## src/rtl/mem_stage_pkg.sv

```systemverilog
// Shared definitions for the MEM stage: memory op codes, access lengths,
// FSM state type and small op-decoding helpers.
package mem_stage_pkg;

    localparam int MEM_OP_W   = 4;
    localparam int REG_ADDR_W = 5;

    localparam logic RST_ENABLE = 1'b1;
    localparam logic TRUE_V     = 1'b1;
    localparam logic FALSE_V    = 1'b0;

    localparam logic [MEM_OP_W-1:0] MEM_NONE = 4'd0;
    localparam logic [MEM_OP_W-1:0] MEM_LB   = 4'd1;
    localparam logic [MEM_OP_W-1:0] MEM_LH   = 4'd2;
    localparam logic [MEM_OP_W-1:0] MEM_LW   = 4'd3;
    localparam logic [MEM_OP_W-1:0] MEM_LBU  = 4'd4;
    localparam logic [MEM_OP_W-1:0] MEM_LHU  = 4'd5;
    localparam logic [MEM_OP_W-1:0] MEM_SB   = 4'd6;
    localparam logic [MEM_OP_W-1:0] MEM_SH   = 4'd7;
    localparam logic [MEM_OP_W-1:0] MEM_SW   = 4'd8;

    // Byte count minus one, as the memory controller expects it.
    localparam logic [1:0] LEN_BYTE = 2'd0;
    localparam logic [1:0] LEN_HALF = 2'd1;
    localparam logic [1:0] LEN_WORD = 2'd3;

    typedef enum logic [1:0] {
        ST_IDLE = 2'd0,
        ST_REQ  = 2'd1,
        ST_WAIT = 2'd2,
        ST_DONE = 2'd3
    } mem_state_t;

    // True for any op that needs a memory access; unknown codes are not.
    function automatic logic is_mem_op(input logic [MEM_OP_W-1:0] op);
        case (op)
            MEM_LB, MEM_LH, MEM_LW, MEM_LBU, MEM_LHU,
            MEM_SB, MEM_SH, MEM_SW: is_mem_op = TRUE_V;
            default:                is_mem_op = FALSE_V;
        endcase
    endfunction

    function automatic logic is_store_op(input logic [MEM_OP_W-1:0] op);
        case (op)
            MEM_SB, MEM_SH, MEM_SW: is_store_op = TRUE_V;
            default:                is_store_op = FALSE_V;
        endcase
    endfunction

    function automatic logic [1:0] op_len(input logic [MEM_OP_W-1:0] op);
        case (op)
            MEM_LB, MEM_LBU, MEM_SB: op_len = LEN_BYTE;
            MEM_LH, MEM_LHU, MEM_SH: op_len = LEN_HALF;
            default:                 op_len = LEN_WORD;
        endcase
    endfunction

endpackage

```

## src/rtl/mem_load_ext.sv

```systemverilog
// Load data extension: turns the controller's raw (zero-extended) read data
// into the architectural register value for the given load op.
module mem_load_ext
    import mem_stage_pkg::*;
#(
    parameter int DATA_W = 32
) (
    input  logic [MEM_OP_W-1:0] i_op,
    input  logic [DATA_W-1:0]   i_raw,
    output logic [DATA_W-1:0]   o_data
);

    // Select sign or zero extension from the op's width and signedness.
    always_comb begin
        o_data = i_raw;
        case (i_op)
            MEM_LB:  o_data = {{(DATA_W-8){i_raw[7]}}, i_raw[7:0]};
            MEM_LH:  o_data = {{(DATA_W-16){i_raw[15]}}, i_raw[15:0]};
            MEM_LBU: o_data = {{(DATA_W-8){1'b0}}, i_raw[7:0]};
            MEM_LHU: o_data = {{(DATA_W-16){1'b0}}, i_raw[15:0]};
            default: o_data = i_raw;
        endcase
    end

endmodule

```

## src/rtl/mem_stage.sv

```systemverilog
// MEM stage: passes ALU results through to MEM_WB and runs loads/stores
// against the memory controller with a req/gnt/done handshake, stalling the
// front of the pipeline until the access has finished.
module mem_stage
    import mem_stage_pkg::*;
#(
    parameter int ADDR_W = 32,
    parameter int DATA_W = 32
) (
    input  logic                  clk_in,
    input  logic                  rst_in,
    input  logic [REG_ADDR_W-1:0] ex_reg_addr,
    input  logic [DATA_W-1:0]     ex_reg_data,
    input  logic                  ex_if_write,
    input  logic [MEM_OP_W-1:0]   ex_mem_op,
    input  logic [ADDR_W-1:0]     ex_mem_addr,
    input  logic [DATA_W-1:0]     ex_store_data,
    output logic                  mem_req_o,
    output logic                  mem_we_o,
    output logic [ADDR_W-1:0]     mem_addr_o,
    output logic [DATA_W-1:0]     mem_wdata_o,
    output logic [1:0]            mem_len_o,
    input  logic                  mem_gnt_i,
    input  logic                  mem_done_i,
    input  logic [DATA_W-1:0]     mem_rdata_i,
    output logic [REG_ADDR_W-1:0] mem_reg_addr,
    output logic [DATA_W-1:0]     mem_reg_data,
    output logic                  if_write,
    output logic                  stall_req_o
);

    mem_state_t            r_state;
    mem_state_t            w_next_state;
    logic                  r_req;
    logic                  r_we;
    logic [ADDR_W-1:0]     r_addr;
    logic [DATA_W-1:0]     r_wdata;
    logic [1:0]            r_len;
    logic [MEM_OP_W-1:0]   r_op;
    logic [DATA_W-1:0]     r_buf;
    logic [DATA_W-1:0]     w_ext;
    logic [DATA_W-1:0]     w_wdata;
    logic                  w_is_mem;
    logic                  w_rd_nonzero;

    assign w_is_mem     = is_mem_op(ex_mem_op);
    assign w_rd_nonzero = (ex_reg_addr != 5'd0);

    assign mem_req_o   = r_req;
    assign mem_we_o    = r_we;
    assign mem_addr_o  = r_addr;
    assign mem_wdata_o = r_wdata;
    assign mem_len_o   = r_len;

    mem_load_ext #(
        .DATA_W (DATA_W)
    ) u_load_ext (
        .i_op   (r_op),
        .i_raw  (r_buf),
        .o_data (w_ext)
    );

    // Store data with the bytes beyond the access width cleared.
    always_comb begin
        w_wdata = ex_store_data;
        case (ex_mem_op)
            MEM_SB:  w_wdata = {{(DATA_W-8){1'b0}}, ex_store_data[7:0]};
            MEM_SH:  w_wdata = {{(DATA_W-16){1'b0}}, ex_store_data[15:0]};
            default: w_wdata = ex_store_data;
        endcase
    end

    // FSM state register; reset aborts any outstanding access.
    always_ff @(posedge clk_in) begin
        if (rst_in == RST_ENABLE) begin
            r_state <= ST_IDLE;
        end else begin
            r_state <= w_next_state;
        end
    end

    // Request fields and load buffer, updated on handshake events.
    always_ff @(posedge clk_in) begin
        if (rst_in == RST_ENABLE) begin
            r_req   <= FALSE_V;
            r_we    <= FALSE_V;
            r_addr  <= '0;
            r_wdata <= '0;
            r_len   <= LEN_BYTE;
            r_op    <= MEM_NONE;
            r_buf   <= '0;
        end else begin
            case (r_state)
                ST_IDLE: begin
                    if (w_is_mem) begin
                        r_req   <= TRUE_V;
                        r_we    <= is_store_op(ex_mem_op);
                        r_addr  <= ex_mem_addr;
                        r_wdata <= w_wdata;
                        r_len   <= op_len(ex_mem_op);
                        r_op    <= ex_mem_op;
                    end
                end
                ST_REQ: begin
                    if (mem_gnt_i) begin
                        r_req <= FALSE_V;
                        if (mem_done_i) begin
                            r_buf <= mem_rdata_i;
                        end
                    end
                end
                ST_WAIT: begin
                    if (mem_done_i) begin
                        r_buf <= mem_rdata_i;
                    end
                end
                default: begin
                    r_req <= FALSE_V;
                end
            endcase
        end
    end

    // Next-state and MEM_WB/stall outputs, all zero while reset is asserted.
    always_comb begin
        w_next_state = r_state;
        mem_reg_addr = ex_reg_addr;
        mem_reg_data = ex_reg_data;
        if_write     = FALSE_V;
        stall_req_o  = FALSE_V;
        if (rst_in == RST_ENABLE) begin
            w_next_state = ST_IDLE;
            mem_reg_addr = '0;
            mem_reg_data = '0;
        end else begin
            case (r_state)
                ST_IDLE: begin
                    if (w_is_mem) begin
                        stall_req_o  = TRUE_V;
                        w_next_state = ST_REQ;
                    end else begin
                        if_write = ex_if_write && w_rd_nonzero;
                    end
                end
                ST_REQ: begin
                    stall_req_o = TRUE_V;
                    if (mem_gnt_i) begin
                        w_next_state = mem_done_i ? ST_DONE : ST_WAIT;
                    end
                end
                ST_WAIT: begin
                    stall_req_o = TRUE_V;
                    if (mem_done_i) begin
                        w_next_state = ST_DONE;
                    end
                end
                ST_DONE: begin
                    w_next_state = ST_IDLE;
                    if (is_store_op(r_op)) begin
                        if_write = FALSE_V;
                    end else begin
                        mem_reg_data = w_ext;
                        if_write     = ex_if_write && w_rd_nonzero;
                    end
                end
                default: begin
                    w_next_state = ST_IDLE;
                end
            endcase
        end
    end

endmodule

```

## config.mk

```make
export PLATFORM = ihp-sg13g2
export DESIGN_NAME = mem_stage
export DESIGN_NICKNAME = d
export VERILOG_FILES = /design/src/rtl/mem_stage_pkg.sv /design/src/rtl/mem_load_ext.sv /design/src/rtl/mem_stage.sv
export SDC_FILE = /design/constraint.sdc
export NUM_CORES = 1
export LEC_CHECK = 0
export ABC_AREA = 1
export BUFFER_PORTS_ARGS = -buffer_cell sg13g2_buf_2
export CORE_MARGIN = 20
export CORE_UTILIZATION = 54
export DETAILED_ROUTE_END_ITERATION = 6
export PLACE_DENSITY_LB_ADDON = 0.12
export SYNTH_ARGS = -nofsm -noshare
export SYNTH_HDL_FRONTEND = slang
export SYNTH_SLANG_ARGS = --single-unit
```

## constraint.sdc

```tcl
create_clock -name clk_in -period 1.6 [get_ports clk_in]
set_clock_uncertainty 0.1 [all_clocks]
set_input_delay 0.08 -clock clk_in [delete_from_list [all_inputs] [get_ports clk_in]]
set_output_delay 0.08 -clock clk_in [all_outputs]
set_load 0.02 [all_outputs]
```

==> results of run 1 <==
## layout make-up
cell class | count | area [um^2] | share of cell area, %
multi-input cells | 468 | 3980 | 25.6
clock inverters | 6 | 32.7 | 0.210
repair buffers | 449 | 4890 | 31.5
inverters | 49 | 274 | 1.76
clock buffers | 17 | 392 | 2.52
tie cells | 106 | 769 | 4.95
flip-flops and latches | 106 | 5200 | 33.5
## worst reg2reg max path: stages (launching register included)
cell and delay, ns:
dfrbpq_2 0.20, buf_2 0.09, nor2_1 0.18, nand2_2 0.16, inv_4 0.07, buf_2 0.12, buf_1 0.17, nor2_1 0.06
nor3_1 0.14
## Yosys cell counts, types with 3 or more instances
cell      number
a21oi_1       56
buf_1         26
buf_2         19
buf_4          3
buf_8          3
dfrbpq_1     106
inv_1         48
nand2_1       40
nand2b_1       4
nand3_1       11
nand4_1        3
nor2_1       169
nor2b_1       26
nor3_1        85
o21ai_1       66
## registers in the layout, summed over array words and instances, names as in the netlist
signal       flops
mem_addr_o      32
mem_wdata_o     32
r_buf           32
r_op             4
mem_len_o        2
r_state          2
mem_req_o        1
mem_we_o         1
## path summary, 6_finish.rpt
path | from | endpoint | slack (ns) | cells after the start
worst min-delay path | r_buf[28] | r_buf[28] | 0.19 | 2
worst max register to register | r_state[1] | mem_addr_o[29] | 0.16 | 8
worst max-delay path | r_op[2] | mem_reg_data[15] | 0.07 | 8
worst min register to register | r_buf[28] | r_buf[28] | 0.19 | 2
## logic make-up after synthesis
family	count (synthesis)	synth area share (%)
other cells	1	0.0736
flops	106	52.7
xor+xnor	1	0.147
simple gates	344	28.1
buf+inv	100	7.58
compound gates	123	11.4
## repair_timing
action	4_1_cts	5_1_grt
pin swaps	1	10
setup endpoints to repair	27	36
gates resized for setup	10	48
setup buffers	2	12
hold buffers	105	0
hold endpoints to repair	105	0
## power breakdown
group	internal, mW	total [mW]	switching [mW]
combinational	1.09	2.58	1.49
sequential	4.43	4.62	0.193
clock	0.766	1.41	0.648
## metal layers
layer | part of all wire, % | up-vias | global-route usage [%]
Metal5 | 0.037 | - | 0
Metal4 | 6.2 | 4 | 1.25
Metal3 | 40 | 241 | 18.1
Metal2 | 54 | 2913 | 33.6
Metal1 | - | 3226 | -
==> reports/results.ini, run 1 <==
[floorplanning]
ios=249
core_mm2=0.0178
rows=35
initial_utilization_pct=55.2
die_h_um=175
tap_cells=0
dieArea_mm2=0.0307
die_w_um=175

[setup_path]
startpoint_type=flop
critical_path_class=reg2out
crit_chain=nor2_1 -> nand3_1 -> nand2_2 -> buf_8 -> a21oi_1 -> nor2_2 -> nor2_2 -> buf_8
slowest_delay_ns=0.21
crit_arrival_ns=1.35
critPathCaptureType=primary output
critical_path_required_ns=1.42
crit_fanout=8
crit_buf_inv=2
crit_slowest_cell=dfrbpq_2
cpLargestDelayFamily=simple AND/OR/NAND/NOR gates

[place]
place_congestion=0.603
pre_cts_slack_ns=0.247
hpwl_mm=20.3
port_buffers=248
postPlaceCellArea_mm2=0.0130
dp_cells=1059

[clock_tree]
cts-buffers-inserted=17
cts_tree=done
cts_sinks=106
clk_pin_slew_ns=0.04
h-tree-depth=4
cts_max_path_buffers=2
root_buffer=buf_4
clk_latency_ns=0.33

[grt]
antenna_found_initial=0
grt_pass1_wl_mm=44.3
overflow=0
grt_max_degree=17
grt_pass1_vias=6351
grt_usage_pct=12.7

[routing]
route.metal4.wl_mm=1.87
metal2_length_mm=16.1
vias=6384
first_iter_violations=397
drc=0
wl_metal3_mm=12.0
routedWlPerCell_um=25.0
finalWirelength_mm=30.0
dr.pass1.iters=5
final_antenna_net_count=0
vias_per_cell=5.32

[cells_and_area]
final_cell_mix=buf_2, nor2_1, tiehi
layout.cells.most_common=buf_2
diodes=0
instances_no_fill=1201
drive_above_1_share_pct=26.3
nets=1339
area_delta_synth_final_pct=57.6
utilization_pct=87.1
fin_area_mm2=0.0155
n_fill_cell=622

[pwr]
ir_worst_vdd_mv=27.3
p_leak_nw=283
finalPower_mw=8.62
p_per_area_mw_per_mm2=555

[yosys]
synth_area_leaders=dfrbpq_1, nor2_1, nor3_1
synth.avg_cell_area_um2=14.6
yosysUniqueCellTypes=25
postSynthCellCount=675
ys_seq_area_share_pct=52.7
synth_area_mm2=0.00986
ys_ff_latch=106
synth_top_area_cell=dfrbpq_1
ys_warn_count=1
yosysTopAreaCellShare_pct=52.7
ys.flop_type=dfrbpq_1

[timing]
drv_fanout=1
fmax_mhz=655
fin_crit_ns=1.53
tightest_slew_ns=0.255
timing.final.crit_share_pct=95.4
fin_setup_tns_ns=0
maxSlewViolCount=0
rsz0062_at_grt=yes
setup_viol=0
final_hold_viol_count=0
setup_slack_ns=0.0741
timing.hold.ws_ns=0.193
slew_headroom_pct=89.8

[min_path]
min_path_type=reg2reg

[status]
status=complete, but fails checks
violations=fanout limit

[flow_run]
drv_cap=0

Power figures use the tool's default switching activity.
==> run 2, diff against run 1 <==
- BUFFER_PORTS_ARGS: -buffer_cell sg13g2_buf_2 -> unset
- CORE_UTILIZATION: 54 -> 67
- DONT_BUFFER_PORTS: unset -> 1
- GPL_TIMING_DRIVEN: unset -> 0
- PLACE_DENSITY: unset -> 0.87
- PLACE_DENSITY_LB_ADDON: 0.12 -> unset
==> run 2 against run 1 <==
  * The flow now stops in global routing (5_1_grt)
  * Synthesized cell count did not move
  * Area after synthesis did not move
==> reports/results.ini, run 2 <==
[clock_tree]
cts_max_path_buffers=2
cts_sinks=106
cts-buffers-inserted=17
h-tree-depth=4
root_buffer=buf_4

[yosys]
ys_seq_area_share_pct=52.7
synthTopCellsByCount=nor2_1, dfrbpq_1, nor3_1
synth_area_leaders=dfrbpq_1, nor2_1, nor3_1
ys_warn_count=1
synth_area_mm2=0.00986
postSynthCellCount=675
synth.avg_cell_area_um2=14.6
ys_ff_latch=106
synth_top_area_cell=dfrbpq_1
yosysTopAreaCellShare_pct=52.7
ys.flop_type=dfrbpq_1
yosysUniqueCellTypes=25
synthMostInstantiatedCell=nor2_1

[floorplanning]
die_w_um=161
rows=31
ios=249
die_h_um=161
initial_utilization_pct=69.5

[status]
run.stop_error=[ERROR DPL-0038] Utilization greater than 100%, impossible to legalize
stop_stage=global routing (5_1_grt)
status=did not finish

[grt]
grt_max_degree=17

[timing]
worst_path_end_type=output port
worst_endpoint=mem_reg_data[25]

[place]
port_buffers=0
postPlaceCellArea_mm2=0.0109
place_congestion=0.628
hpwl_mm=20.7

==> run 2: cell counts after synthesis <==
Identical to the previous run, type by type.
==> run 2: metrics by stage <==
stage	util, %	cells	setup slack [ns]	setup TNS (ns)
detailed placement	77.2	825	-0.241	-3.04
global placement	74.9	780	0.242	0
CTS	95.7	979	-0.00502	-0.00502
floorplan	-	780	0.444	0
==> run 2: what timing repair did <==
item | 4_1_cts
setup buffers | 17
gates resized for setup | 49
hold buffers | 114
pin swaps | 8
hold endpoints to repair | 106
setup endpoints to repair | 40
==> run 2: cells by family after synthesis <==
family                 Yosys count  synth area share (%)
AO/OA/AOI/OAI                  123                  11.4
XOR/XNOR                         1                 0.147
AND/OR/NAND/NOR                344                  28.1
flip-flops                     106                  52.7
other                            1                0.0736
buffers and inverters          100                  7.58
==> run 3, diff against run 2 <==
- CORE_UTILIZATION: 67 -> 40
- PLACE_DENSITY: 0.87 -> unset
- PLACE_DENSITY_LB_ADDON: unset -> 0.15
==> run 3 against run 2 <==
  * The flow now finishes, with violations (fanout limit, setup timing)
==> reports/results.ini, run 3 (synthesis results as in run 1) <==
[cells_and_area]
final_cell_mix=nor2_1, dlygate4sd3_1, tiehi
area_delta_synth_final_pct=45.0
utilization_pct=60.4
regArea_mm2=0.00520
n_fill_cell=1218
nets=1135
layout.cells.most_common=nor2_1
drive_above_1_share_pct=11.6
multi_input_area_mm2=0.00407
diodes=0

[timing]
setup_slack_ns=-0.0582
slew_headroom_pct=89.2
fin_crit_ns=1.66
rsz0062_at_grt=yes
drv_fanout=1
fin_setup_tns_ns=-0.0582
timing.final.crit_share_pct=104
final_hold_viol_count=0
fmax_mhz=603
setup_viol=1
tightest_slew_ns=0.270
maxSlewViolCount=0
timing.hold.ws_ns=0.0189

[place]
place_congestion=0.609
pre_cts_slack_ns=-0.316
hpwl_mm=21.7
port_buffers=0

[setup_path]
startpoint_type=flop
cpLargestDelayFamily=buffers and inverters
crit_slowest_cell=dfrbpq_2
critPathCaptureType=flop
rr_startpoint=r_state[0]
slowest_delay_ns=0.21
critical_path_class=reg2reg
critical_path_required_ns=1.68
critPathLaunch=r_state[0]
cpMostUsedCell=buf_1
crit_buf_inv=15
crit_arrival_ns=1.74
crit_chain=nand2_2 -> buf_1 -> buf_1 -> buf_1 -> buf_1 -> buf_1 -> buf_1 -> buf_1 -> buf_1 -> buf_1 -> buf_1 -> buf_1 -> buf_1 -> buf_1 -> buf_1 -> buf_1 -> nand4_1 -> nand2_1
crit_fanout=4

[status]
status=complete, but fails checks
violations=fanout limit, setup timing

[flow_run]
drv_cap=0

[routing]
vias=5491
final_antenna_net_count=0
vias_per_cell=5.51
routedWlPerCell_um=28.5
finalWirelength_mm=28.5
dr.pass1.iters=4
drc=0
first_iter_violations=301

[clock_tree]
clk_pin_slew_ns=0.03
root_buffer=buf_8
cts-buffers-inserted=17
cts_tree=done
cts_max_path_buffers=2
cts_sinks=106
clk_latency_ns=0.30
h-tree-depth=4

[grt]
antenna_found_initial=0
grt_max_degree=17
grt_pass1_vias=5372
overflow=0
grt_pass1_wl_mm=40.7
grt_usage_pct=9.44

[pwr]
finalPower_mw=9.28
p_leak_nw=698
ir_worst_vdd_mv=5.85
p_per_area_mw_per_mm2=649

[floorplanning]
ios=249
die_h_um=197
initial_utilization_pct=41.7
tap_cells=0
die_w_um=197
dieArea_mm2=0.0388
rows=40
core_mm2=0.0237

[min_path]
hp-start=rst_in
min_path_type=in2reg

## run 3: final timing paths
check,to,slack [ns],cells past startpoint
min,r_state[1],0.02,3
min reg2reg,r_buf[28],0.19,2
max,r_state[0],-0.06,18
max reg2reg,r_state[0],-0.06,18
## run 3: repair_timing
action | 4_1_cts | 5_1_grt
pin swaps | 3 | 16
endpoints found under the setup margin | 48 | 41
setup buffers | 6 | 32
hold endpoints to repair | 106 | 1
hold buffers | 111 | 1
gates resized for setup | 43 | 51
## run 3: per-stage QoR
step,instance area (um^2),cells
5_1_grt,14300,997
2_1_floorplan,10600,780
6_report,14300,997
4_1_cts,13700,963
3_5_place_dp,10900,823
3_3_place_gp,10600,780
## run 3: layout make-up
class / instances / area share [%]
Sequential cell: 106 / 36.4
Multi-Input combinational cell: 468 / 28.5
Timing Repair Buffer: 195 / 18.3
Tie cell: 106 / 5.38
Clock buffer: 17 / 5.24
Buffer: 50 / 4.02
Inverter: 49 / 1.94
Clock inverter: 6 / 0.228
## run 3: power by group
group	internal [mW]	switching (mW)
registers	4.44	0.465
clock network	1.51	0.769
logic	0.919	1.17
total	6.87	2.41
## run 3: worst min-delay path, delay by kind of cell
| kind | cells | cell delay (ns) |
|---|---|---|
| buffers and inverters | 2 | 0.24 |
| AND/OR/NAND/NOR | 1 | 0.07 |
## run 3: metal layers
layer   routed length [um]  GRT usage [%]  vias to the layer above
Metal1                   -              -                     2814
Metal2               15100           24.4                     2507
Metal3               12300           14.4                      170
Metal4                1020         0.0799                        0
Metal5                   0              0                        -
==> run 4, diff against run 3 <==
- ABC_AREA: 1 -> 0
==> run 4 against run 3 <==
  * The flow finishes with violations (fanout limit)
  * Critical endpoint is now mem_reg_data[20]
  * Non-clock buffer count increased by 11
  * Register-to-register slack improved by 0.20 ns
  * Area after synthesis is 6.2% higher
  * Via count rose by 2.3%
  * Critical path depth shrank 11
  * Global-route usage grew 0.44 points
  * Combinational power is 49% lower
  * Fmax increased by 7.7%
  * Cell count is 2.4% lower
==> reports/results.ini, run 4 <==
[routing]
routedWlPerCell_um=31.1
vias=5616
first_iter_violations=246
finalWirelength_mm=30.3
dr.pass1.iters=4
vias_per_cell=5.77
final_antenna_net_count=0
drc=0

[yosys]
synthMostInstantiatedCell=nand2_1
synth_top_area_cell=dfrbpq_1
yosysTopAreaCellShare_pct=49.6
synth_area_mm2=0.0105
yosysUniqueCellTypes=33
ys.flop_type=dfrbpq_1
ys_seq_area_share_pct=49.6
synthTopCellsByCount=nand2_1, o21ai_1, a21oi_1, dfrbpq_1, nand3_1
postSynthCellCount=663
synth_area_leaders=dfrbpq_1, o21ai_1, a21oi_1
ys_warn_count=1
synth.avg_cell_area_um2=15.8
ys_ff_latch=106

[status]
status=complete, but fails checks
violations=fanout limit

[grt]
grt_max_degree=17
overflow=0
antenna_found_initial=0
grt_pass1_vias=5936
grt_usage_pct=9.88
grt_pass1_wl_mm=45.4

[clock_tree]
clk_pin_slew_ns=0.03
cts_tree=done
h-tree-depth=4
cts_max_path_buffers=2
cts-buffers-inserted=17
root_buffer=buf_8
cts_sinks=106
clk_latency_ns=0.30

[place]
pre_cts_slack_ns=-0.398
place_congestion=0.619
hpwl_mm=23.8
port_buffers=0
dp_cells=825

[cells_and_area]
diodes=0
area_delta_synth_final_pct=41.9
drive_above_1_share_pct=12.3
nets=1111
final_cell_mix=dlygate4sd3_1, nand2_1, o21ai_1
instances_no_fill=973
layout.cells.most_common=dlygate4sd3_1
multi_input_area_mm2=0.00442
regArea_mm2=0.00520
n_fill_cell=1384

[setup_path]
crit_buf_inv=3
r2r_slack_ns=0.14
cpLargestDelayFamily=compound AO/OA/AOI/OAI gates
crit_fanout=8
cpMostUsedCell=buf_4
startpoint_type=flop
slowest_delay_ns=0.20
crit_arrival_ns=1.36
critical_path_required_ns=1.42
r2r_cells=7
critical_path_class=reg2out
critPathCaptureType=primary output
crit_slowest_cell=dfrbpq_2
r2r-end=r_op[1]
rr_startpoint=r_state[1]
crit_chain=nor2b_1 -> a221oi_1 -> buf_2 -> buf_4 -> buf_4 -> o21ai_1 -> a21oi_2

[floorplanning]
die_h_um=202
initial_utilization_pct=40.9
ios=249
rows=42
dieArea_mm2=0.0407
die_w_um=202
tap_cells=0
core_mm2=0.0256

[min_path]
hold_depth=4
min_path_type=in2reg
holdPathEnd=mem_we_o
hp-start=ex_mem_op[2]

[timing]
drv_fanout=1
tightest_slew_ns=0.336
final_hold_viol_count=0
rsz0062_at_grt=yes
setup_slack_ns=0.0598
slew_headroom_pct=86.6
fmax_mhz=649
setup_viol=0
fin_crit_ns=1.54
maxSlewViolCount=0
timing.final.crit_share_pct=96.3

[flow_run]
drv_cap=0

[pwr]
p_leak_nw=785
p_per_area_mw_per_mm2=497
finalPower_mw=7.38
ir_worst_vdd_mv=5.37

==> run 4: kinds of logic after synthesis <==
kind of cell    share of synthesized area [%]
simple gates                             20.1
compound gates                           19.2
flops                                    49.6
buf+inv                                  10.1
xor+xnor                                0.555
mux                                     0.347
other cells                            0.0693
==> run 4: layout make-up <==
class,count,area share [%]
Buffer,70,7.16
Multi-Input combinational cell,469,29.8
Sequential cell,106,35.0
Clock inverter,6,0.220
Clock buffer,17,5.04
Timing Repair Buffer,186,17.1
Inverter,13,0.476
Tie cell,106,5.18
==> run 4: tightest hold or removal path, delay by kind of cell <==
| kind | cells | cell delay (ns) |
|---|---|---|
| AND/OR/NAND/NOR | 1 | 0.08 |
| AO/OA/AOI/OAI | 2 | 0.14 |
| buffers and inverters | 1 | 0.06 |
==> run 4: routing by layer <==
layer   share of wire [%]  vias up  wire length (um)  GRT usage [%]
Metal4                2.3        0               703         0.0968
Metal3                 46      124             14000           16.3
Metal2                 51     2605             15600           23.9
Metal5                  0        -                 0              0
Metal1                  -     2887                 -              -
==> run 4: power by group <==
| group | internal, mW | switching [mW] |
|---|---|---|
| combinational | 0.505 | 0.560 |
| sequential | 3.84 | 0.176 |
| clock | 1.51 | 0.795 |
| total | 5.85 | 1.53 |
==> run 4: timing repair <==
action,CTS,global route
hold endpoints to repair,106,0
gates resized for setup,65,28
setup buffers,9,8
gates cloned,0,0
hold buffers,112,0
endpoints found under the setup margin,66,33
pin swaps,7,13
==> run 4: how the worst max path moves through the flow <==
stage / from / slack (ns) / cells after the start / end
2_1_floorplan: ex_mem_op[0] / 0.38 / 7 / if_write
3_3_place_gp: ex_mem_op[0] / 0.20 / 7 / if_write
3_5_place_dp: ex_mem_op[0] / -0.40 / 9 / if_write
4_1_cts: r_op[3] / 0.004 / 9 / mem_reg_data[29]
5_1_grt: r_op[1] / -0.03 / 7 / mem_reg_data[20]
6_report: r_op[1] / 0.06 / 7 / mem_reg_data[20]
==> run 4: metrics by stage <==
stage	instance area (um^2)	setup TNS (ns)	utilization [%]	hold WS [ns]
after CTS	14600	0	57.0	0.00157
after detailed placement	11600	-6.89	45.5	0.0873
after global routing	14900	-0.0994	58.0	0.0263
final	14900	0	58.0	0.0237
after global placement	11200	0	43.9	0.0845
after floorplan	11200	0	-	0.0807
